==> src/rtl/atc_pipe_pkg.sv <==
// rtl/atc_pipe_pkg.sv - shared widths, result-type codes and Tnew table for atc_pipe
package atc_pipe_pkg;

  localparam int AW_DEF     = 5;
  localparam int RW_DEF     = 3;
  localparam int TW_DEF     = 2;
  localparam int STAGES_DEF = 3;

  typedef enum logic [RW_DEF-1:0] {
    RES_NONE = 3'd0,
    RES_ALU  = 3'd1,
    RES_LOAD = 3'd2,
    RES_PC   = 3'd3,
    RES_HILO = 3'd4
  } res_e;

  typedef struct packed {
    logic [AW_DEF-1:0] ra1;
    logic [AW_DEF-1:0] ra2;
    logic [AW_DEF-1:0] wa;
    logic [RW_DEF-1:0] res;
    logic [TW_DEF-1:0] tnew;
    logic              valid;
  } tuple_t;

  localparam tuple_t BUBBLE = '0;

  // Cycles from the E stage until the result can be forwarded.
  function automatic logic [TW_DEF-1:0] tnew_of(input res_e r);
    case (r)
      RES_ALU:  return 2'd1;
      RES_LOAD: return 2'd2;
      RES_HILO: return 2'd1;
      default:  return 2'd0;
    endcase
  endfunction

endpackage

==> src/rtl/atc_pipe_if.sv <==
// rtl/atc_pipe_if.sv - D-stage tuple, control and per-stage tracking bus for atc_pipe
interface atc_pipe_if #(
  parameter int AW     = atc_pipe_pkg::AW_DEF,
  parameter int RW     = atc_pipe_pkg::RW_DEF,
  parameter int TW     = atc_pipe_pkg::TW_DEF,
  parameter int STAGES = atc_pipe_pkg::STAGES_DEF
) ();
  logic                 in_valid;
  logic [AW-1:0]        in_ra1;
  logic [AW-1:0]        in_ra2;
  logic [AW-1:0]        in_wa;
  logic [RW-1:0]        in_res;
  logic [TW-1:0]        in_tnew;
  logic [TW-1:0]        in_tuse1;
  logic [TW-1:0]        in_tuse2;
  logic                 ext_stall;
  logic                 freeze;
  logic [STAGES-1:0]    flush;
  logic                 stall_req;
  logic [STAGES*AW-1:0] ra1_o;
  logic [STAGES*AW-1:0] ra2_o;
  logic [STAGES*AW-1:0] wa_o;
  logic [STAGES*RW-1:0] res_o;
  logic [STAGES*TW-1:0] tnew_o;
  logic [STAGES-1:0]    valid_o;

  modport master (
    output in_valid, in_ra1, in_ra2, in_wa, in_res, in_tnew, in_tuse1, in_tuse2,
    output ext_stall, freeze, flush,
    input  stall_req, ra1_o, ra2_o, wa_o, res_o, tnew_o, valid_o
  );

  modport slave (
    input  in_valid, in_ra1, in_ra2, in_wa, in_res, in_tnew, in_tuse1, in_tuse2,
    input  ext_stall, freeze, flush,
    output stall_req, ra1_o, ra2_o, wa_o, res_o, tnew_o, valid_o
  );
endinterface

==> src/rtl/atc_pipe_stage.sv <==
// rtl/atc_pipe_stage.sv - one tracked stage: load/hold/bubble with saturating Tnew countdown
module atc_stage
  import atc_pipe_pkg::*;
#(
  parameter int AW = AW_DEF,
  parameter int RW = RW_DEF,
  parameter int TW = TW_DEF
) (
  input  logic          clk,
  input  logic          rst,
  input  logic          i_hold,
  input  logic          i_bubble,
  input  logic          i_dec,
  input  logic [AW-1:0] i_ra1,
  input  logic [AW-1:0] i_ra2,
  input  logic [AW-1:0] i_wa,
  input  logic [RW-1:0] i_res,
  input  logic [TW-1:0] i_tnew,
  input  logic          i_valid,
  output logic [AW-1:0] o_ra1,
  output logic [AW-1:0] o_ra2,
  output logic [AW-1:0] o_wa,
  output logic [RW-1:0] o_res,
  output logic [TW-1:0] o_tnew,
  output logic          o_valid
);
  logic [AW-1:0] r_ra1, r_ra2, r_wa;
  logic [RW-1:0] r_res;
  logic [TW-1:0] r_tnew;
  logic          r_valid;
  logic [TW-1:0] w_tnew_nxt;

  // Tnew counts down once per advance and sticks at zero.
  assign w_tnew_nxt = (i_dec && (i_tnew != '0)) ? i_tnew - TW'(1) : i_tnew;

  always_ff @(posedge clk or negedge rst) begin
    if (!rst) begin
      r_ra1   <= '0;
      r_ra2   <= '0;
      r_wa    <= '0;
      r_res   <= '0;
      r_tnew  <= '0;
      r_valid <= 1'b0;
    end else if (!i_hold) begin
      if (i_bubble) begin
        r_ra1   <= '0;
        r_ra2   <= '0;
        r_wa    <= '0;
        r_res   <= '0;
        r_tnew  <= '0;
        r_valid <= 1'b0;
      end else begin
        r_ra1   <= i_ra1;
        r_ra2   <= i_ra2;
        r_wa    <= i_wa;
        r_res   <= i_res;
        r_tnew  <= w_tnew_nxt;
        r_valid <= i_valid;
      end
    end
  end

  assign o_ra1   = r_ra1;
  assign o_ra2   = r_ra2;
  assign o_wa    = r_wa;
  assign o_res   = r_res;
  assign o_tnew  = r_tnew;
  assign o_valid = r_valid;
endmodule

==> src/rtl/atc_pipe.sv <==
// rtl/atc_pipe.sv - STAGES-deep hazard-tracking pipeline with combinational stall request
module atc_pipe
  import atc_pipe_pkg::*;
#(
  parameter int AW     = AW_DEF,
  parameter int RW     = RW_DEF,
  parameter int TW     = TW_DEF,
  parameter int STAGES = STAGES_DEF
) (
  input  logic       clk,
  input  logic       rst,
  atc_pipe_if.slave  bus
);
  logic [AW-1:0] w_ra1  [STAGES];
  logic [AW-1:0] w_ra2  [STAGES];
  logic [AW-1:0] w_wa   [STAGES];
  logic [RW-1:0] w_res  [STAGES];
  logic [TW-1:0] w_tnew [STAGES];
  logic          w_valid[STAGES];
  logic          w_stall;
  logic          w_haz1;
  logic          w_haz2;

  assign w_stall = bus.stall_req | bus.ext_stall;

  for (genvar g = 0; g < STAGES; g++) begin : g_stage
    if (g == 0) begin : g_first
      // A stall only turns the entering tuple into a bubble; D holds it upstream.
      atc_stage #(.AW(AW), .RW(RW), .TW(TW)) u_stage (
        .clk(clk), .rst(rst),
        .i_hold(bus.freeze), .i_bubble(bus.flush[0] | w_stall), .i_dec(1'b0),
        .i_ra1(bus.in_ra1), .i_ra2(bus.in_ra2), .i_wa(bus.in_wa),
        .i_res(bus.in_res), .i_tnew(bus.in_tnew), .i_valid(bus.in_valid),
        .o_ra1(w_ra1[g]), .o_ra2(w_ra2[g]), .o_wa(w_wa[g]),
        .o_res(w_res[g]), .o_tnew(w_tnew[g]), .o_valid(w_valid[g])
      );
    end else begin : g_rest
      atc_stage #(.AW(AW), .RW(RW), .TW(TW)) u_stage (
        .clk(clk), .rst(rst),
        .i_hold(bus.freeze), .i_bubble(bus.flush[g]), .i_dec(1'b1),
        .i_ra1(w_ra1[g-1]), .i_ra2(w_ra2[g-1]), .i_wa(w_wa[g-1]),
        .i_res(w_res[g-1]), .i_tnew(w_tnew[g-1]), .i_valid(w_valid[g-1]),
        .o_ra1(w_ra1[g]), .o_ra2(w_ra2[g]), .o_wa(w_wa[g]),
        .o_res(w_res[g]), .o_tnew(w_tnew[g]), .o_valid(w_valid[g])
      );
    end
    assign bus.ra1_o[g*AW +: AW]  = w_ra1[g];
    assign bus.ra2_o[g*AW +: AW]  = w_ra2[g];
    assign bus.wa_o[g*AW +: AW]   = w_wa[g];
    assign bus.res_o[g*RW +: RW]  = w_res[g];
    assign bus.tnew_o[g*TW +: TW] = w_tnew[g];
    assign bus.valid_o[g]         = w_valid[g];
  end

  // W is included on purpose: a nonzero Tnew surviving to W still stalls.
  always_comb begin
    w_haz1 = 1'b0;
    w_haz2 = 1'b0;
    for (int i = 0; i < STAGES; i++) begin
      if (w_valid[i] && (w_wa[i] != '0) && (w_wa[i] == bus.in_ra1) && (w_tnew[i] > bus.in_tuse1))
        w_haz1 = 1'b1;
      if (w_valid[i] && (w_wa[i] != '0) && (w_wa[i] == bus.in_ra2) && (w_tnew[i] > bus.in_tuse2))
        w_haz2 = 1'b1;
    end
  end

  assign bus.stall_req = bus.in_valid & (w_haz1 | w_haz2);
endmodule

==> src/flat_wrapper.sv <==
// flat-port wrapper written by rule: the top's interface ports become plain ports
module atc_pipe_flat import atc_pipe_pkg::*;
#(
  parameter int AW     = AW_DEF,
  parameter int RW     = RW_DEF,
  parameter int TW     = TW_DEF,
  parameter int STAGES = STAGES_DEF
)
  (clk, rst, bus_in_valid, bus_in_ra1, bus_in_ra2, bus_in_wa, bus_in_res, bus_in_tnew, bus_in_tuse1, bus_in_tuse2, bus_ext_stall, bus_freeze, bus_flush, bus_stall_req, bus_ra1_o, bus_ra2_o, bus_wa_o, bus_res_o, bus_tnew_o, bus_valid_o);
  atc_pipe_if #(.AW(AW), .RW(RW), .TW(TW), .STAGES(STAGES)) bus_i ();
  input  logic clk;
  input  logic rst;
  input wire logic [$bits(bus_i.in_valid)-1:0] bus_in_valid;
  input wire logic [$bits(bus_i.in_ra1)-1:0] bus_in_ra1;
  input wire logic [$bits(bus_i.in_ra2)-1:0] bus_in_ra2;
  input wire logic [$bits(bus_i.in_wa)-1:0] bus_in_wa;
  input wire logic [$bits(bus_i.in_res)-1:0] bus_in_res;
  input wire logic [$bits(bus_i.in_tnew)-1:0] bus_in_tnew;
  input wire logic [$bits(bus_i.in_tuse1)-1:0] bus_in_tuse1;
  input wire logic [$bits(bus_i.in_tuse2)-1:0] bus_in_tuse2;
  input wire logic [$bits(bus_i.ext_stall)-1:0] bus_ext_stall;
  input wire logic [$bits(bus_i.freeze)-1:0] bus_freeze;
  input wire logic [$bits(bus_i.flush)-1:0] bus_flush;
  output wire logic [$bits(bus_i.stall_req)-1:0] bus_stall_req;
  output wire logic [$bits(bus_i.ra1_o)-1:0] bus_ra1_o;
  output wire logic [$bits(bus_i.ra2_o)-1:0] bus_ra2_o;
  output wire logic [$bits(bus_i.wa_o)-1:0] bus_wa_o;
  output wire logic [$bits(bus_i.res_o)-1:0] bus_res_o;
  output wire logic [$bits(bus_i.tnew_o)-1:0] bus_tnew_o;
  output wire logic [$bits(bus_i.valid_o)-1:0] bus_valid_o;
  assign bus_i.in_valid = bus_in_valid;
  assign bus_i.in_ra1 = bus_in_ra1;
  assign bus_i.in_ra2 = bus_in_ra2;
  assign bus_i.in_wa = bus_in_wa;
  assign bus_i.in_res = bus_in_res;
  assign bus_i.in_tnew = bus_in_tnew;
  assign bus_i.in_tuse1 = bus_in_tuse1;
  assign bus_i.in_tuse2 = bus_in_tuse2;
  assign bus_i.ext_stall = bus_ext_stall;
  assign bus_i.freeze = bus_freeze;
  assign bus_i.flush = bus_flush;
  assign bus_stall_req = bus_i.stall_req;
  assign bus_ra1_o = bus_i.ra1_o;
  assign bus_ra2_o = bus_i.ra2_o;
  assign bus_wa_o = bus_i.wa_o;
  assign bus_res_o = bus_i.res_o;
  assign bus_tnew_o = bus_i.tnew_o;
  assign bus_valid_o = bus_i.valid_o;
  atc_pipe #(.AW(AW), .RW(RW), .TW(TW), .STAGES(STAGES)) u_core (.clk(clk), .rst(rst), .bus(bus_i));
endmodule
==> config.mk <==
export PLATFORM = ihp-sg13g2
export DESIGN_NAME = atc_pipe_flat
export DESIGN_NICKNAME = d
export VERILOG_FILES = /design/src/rtl/atc_pipe_pkg.sv /design/src/rtl/atc_pipe_if.sv /design/src/rtl/atc_pipe_stage.sv /design/src/rtl/atc_pipe.sv /design/src/flat_wrapper.sv
export SDC_FILE = /design/constraint.sdc
export NUM_CORES = 1
export LEC_CHECK = 0
export BUFFER_PORTS_ARGS = -buffer_cell sg13g2_buf_2
export CORE_MARGIN = 22
export CORE_UTILIZATION = 49
export CTS_CLUSTER_DIAMETER = 50
export CTS_CLUSTER_SIZE = 7
export DETAILED_ROUTE_END_ITERATION = 8
export PLACE_DENSITY = 0.78
export SYNTH_ARGS = -nofsm -noshare
export SYNTH_HDL_FRONTEND = slang
export SYNTH_HIERARCHICAL = 1
export SYNTH_SLANG_ARGS = --single-unit
==> constraint.sdc <==
create_clock -name clk -period 1.33 [get_ports clk]
set_clock_uncertainty 0.1 [all_clocks]
set_input_delay 0.133 -clock clk [delete_from_list [all_inputs] [get_ports clk]]
set_output_delay 0.133 -clock clk [all_outputs]
set_load 0.01 [all_outputs]
==> impl_results.md <==
* Most common cell after layout, fill and taps aside: buf_2
* Failing checks: max-fanout violations, negative setup slack
* Period utilization at 117%
* Syn Area/Cell at 16.9 sq um
* H-tree levels at 4
* Die W at 157 microns
* Status: finished, violations left
* Setup TNS at -3810 ps
* DIE AREA at 0.0245 sq mm
* Pins over their slew limit at 0
* Setup violators final at 22
* Initial Util at 50.4%
* Cell Area, Synth at 0.00621 sq mm
* Max Cap Viol at 0
* Slew margin rel. at 90.8%
* Layout Nets at 608
* Actual slew at the worst max-slew pin at 232 ps
* Die Ht at 157 microns
* # fillers at 624
* LEAKAGE at 309 nW
* Crit path time final at 1550 ps
* Mapped Cells at 368
* RSZ-0062 raised after global routing: yes
* Num CTS Buffers at 17
* CP Launch Type: register
* Total Routing Usage GR at 8.33%
* DRT antenna net count at 0
* Multi-input gate area at 0.00265 sq mm
* Initial antenna violation count at 0
* Wire length per cell at 25.5 microns
* WL Metal4 at 443 microns
* Synth cell types at 26
* Peak VDD IR at 6.93 mV
* Routed WL at 14,700 microns
* WHS at 37.0 ps
* Area delta synth->final at 32.6%
* TritonCTS sink count at 63
* First-pass GRT wire length at 22,300 microns
* Max-fanout violation count at 1
* # IOs at 96
* Root Buffer: buf_4
* Synth warn at 7
* Number of port buffers at 95
* GR Overflow Total at 0
* Largest net degree at the start of global routing at 17
* Metal2 Wirelength at 8080 microns
* Setup crit end kind: output pin
* Core area at 0.0123 sq mm
* Pwr dens at 560 mW/mm^2
* FMAX at 643 MHz
* Most frequent cells in the layout: buf_2, buf_1, o21ai_1, nand2_1, nand2b_1
* Post-detail-place hpwl at 11,300 microns
* Hold Violations, Final at 0
* Metal3 wire len at 6130 microns
* Setup ws final at -225 ps
* Clock tree from TritonCTS: built
* Worst-case clock buffer depth at 2
* Flops & latches, synth at 63
* Vias at 3,278
* Fraction of layout cells with a size suffix above 1 at 26.8%
* Worst-path fanout max at 5
* WP data required at 1100 ps
* Placer congestion estimate at 0.541
* Row count at 29
* Reg clk slew, reported paths at 30 ps
* CP arrival at 1320 ps
* Register area at 0.00311 sq mm
* Drc violations at 0
* Critical path type: reg -> out
* Number of antenna diodes at 0
* Sequential share of the synthesized area at 49.7%
* Tap cells at 0
* Vias/cell at 5.70
* Initial drt markers at 127
* HP Class: in -> reg
* Skew-Pair Late Insertion Delay at 330 ps
* Vias in the first global route at 3,238
* 1st-pass router iterations at 4
==> registers in the layout, summed over array words and instances, names as in the netlist <==
signal / flops
u_core/g_stage.g_rest.u_stage/o_tnew: 4
u_core/g_stage.g_rest.u_stage/o_res: 6
u_core/g_stage.g_first.u_stage/o_res: 3
u_core/g_stage.g_rest.u_stage/o_ra2: 10
u_core/g_stage.g_first.u_stage/o_ra1: 5
u_core/g_stage.g_rest.u_stage/o_ra1: 10
u_core/g_stage.g_rest.u_stage/o_valid: 2
u_core/g_stage.g_first.u_stage/o_tnew: 2
u_core/g_stage.g_first.u_stage/o_ra2: 5
u_core/g_stage.g_first.u_stage/o_valid: 1
u_core/g_stage.g_first.u_stage/o_wa: 5
u_core/g_stage.g_rest.u_stage/o_wa: 10
==> metal layers <==
metal	vias to the layer above	part of all wire, %	global-route usage, %
Metal2	1499	55	21.5
Metal5	-	0	0
Metal3	102	42	12.8
Metal1	1677	-	-
Metal4	0	3.0	0.133
==> power breakdown <==
part / internal, mW / total [mW] / switching, mW
logic: 0.239 / 0.474 / 0.235
registers: 2.67 / 2.71 / 0.0468
clock network: 0.907 / 1.42 / 0.512
==> Yosys cell counts (all sizes together) <==
| master | number | area (sq um) |
|---|---|---|
| nor2 | 6 | 54.4 |
| tiehi | 1 | 7.26 |
| a21oi | 9 | 81.6 |
| nor2b | 8 | 83.5 |
| nand2b | 57 | 517 |
| xnor2 | 20 | 290 |
| nand3 | 4 | 36.3 |
| nor4 | 10 | 142 |
| or2 | 4 | 36.3 |
| a22oi | 5 | 54.2 |
| inv | 13 | 70.8 |
| xor2 | 9 | 131 |
| buf | 21 | 452 |
| o21ai | 64 | 581 |
| nand3b | 1 | 12.7 |
| a21o | 4 | 50.8 |
| dfrbpq | 63 | 3090 |
| nand4 | 3 | 32.7 |
| a221oi | 1 | 14.5 |
| nand2 | 64 | 464 |
| tielo | 1 | 7.26 |
==> worst paths after layout <==
path	start	to	slack, ps	cells after the start
max reg2reg	u_core/g_stage[0].g_first.u_stage/o_wa[4]	u_core/g_stage[0].g_first.u_stage/o_wa[1]	-220	12
min reg2reg	u_core/g_stage[2].g_rest.u_stage/o_ra1[2]	u_core/g_stage[2].g_rest.u_stage/o_ra1[2]	180	2
min	bus_in_ra1[0]	u_core/g_stage[0].g_first.u_stage/o_ra1[0]	40	4
max in group asynchronous	rst	u_core/g_stage[2].g_rest.u_stage/o_ra2[3]	370	4
min in group asynchronous	rst	u_core/g_stage[1].g_rest.u_stage/o_tnew[1]	310	2
max	u_core/g_stage[1].g_rest.u_stage/o_wa[4]	bus_stall_req	-220	7
==> final cells by class <==
class                   count  share of cell area (%)
clock buffers              17                    4.76
repair buffers            206                    23.8
tie cells                   6                   0.529
inverters                  13                   0.860
multi-input cells         269                    32.2
flip-flops and latches     63                    37.8
clock inverters             1                  0.0661
==> timing repair <==
| item | CTS | global route |
|---|---|---|
| hold endpoints to repair | 33 | 0 |
| gates resized for setup | 22 | 6 |
| setup buffers | 7 | 7 |
| hold buffers | 25 | 0 |
| endpoints found under the setup margin | 22 | 22 |
| pin swaps | 14 | 12 |
| gates cloned | 0 | 0 |
==> cell families (layout without fill, tap and decap cells) <==
logic type / Yosys count / count (layout) / synth area share, %
flip-flops: 63 / 63 / 49.7
buffers and inverters: 34 / 237 / 8.42
other: 2 / 6 / 0.234
AO/OA/AOI/OAI: 83 / 83 / 12.6
AND/OR/NAND/NOR: 157 / 157 / 22.2
XOR/XNOR: 29 / 29 / 6.78
==> worst max-delay path, stage by stage, from the launching register on <==
cell	delay [ps]
dfrbpq_2	220
xnor2_1	100
nand3_1	140
nor4_2	170
o21ai_1	120
buf_1	90
nand3_1	60
buf_2	100
==> metrics by stage <==
step / cell area [sq um] / cells / utilization [%] / worst slack [ps] / power (mW)
finish: 8230 / 575 / 66.8 / -225 / 4.61
floorplan: 6230 / 372 / - / 1.19 / 2.96
CTS: 8150 / 569 / 66.2 / -174 / 4.61
global route: 8230 / 575 / 66.8 / -313 / 4.74
global placement: 7190 / 519 / 58.4 / -71.9 / 3.12
detailed placement: 7190 / 519 / 58.4 / -94.6 / 3.13
Power figures use the tool's default switching activity.
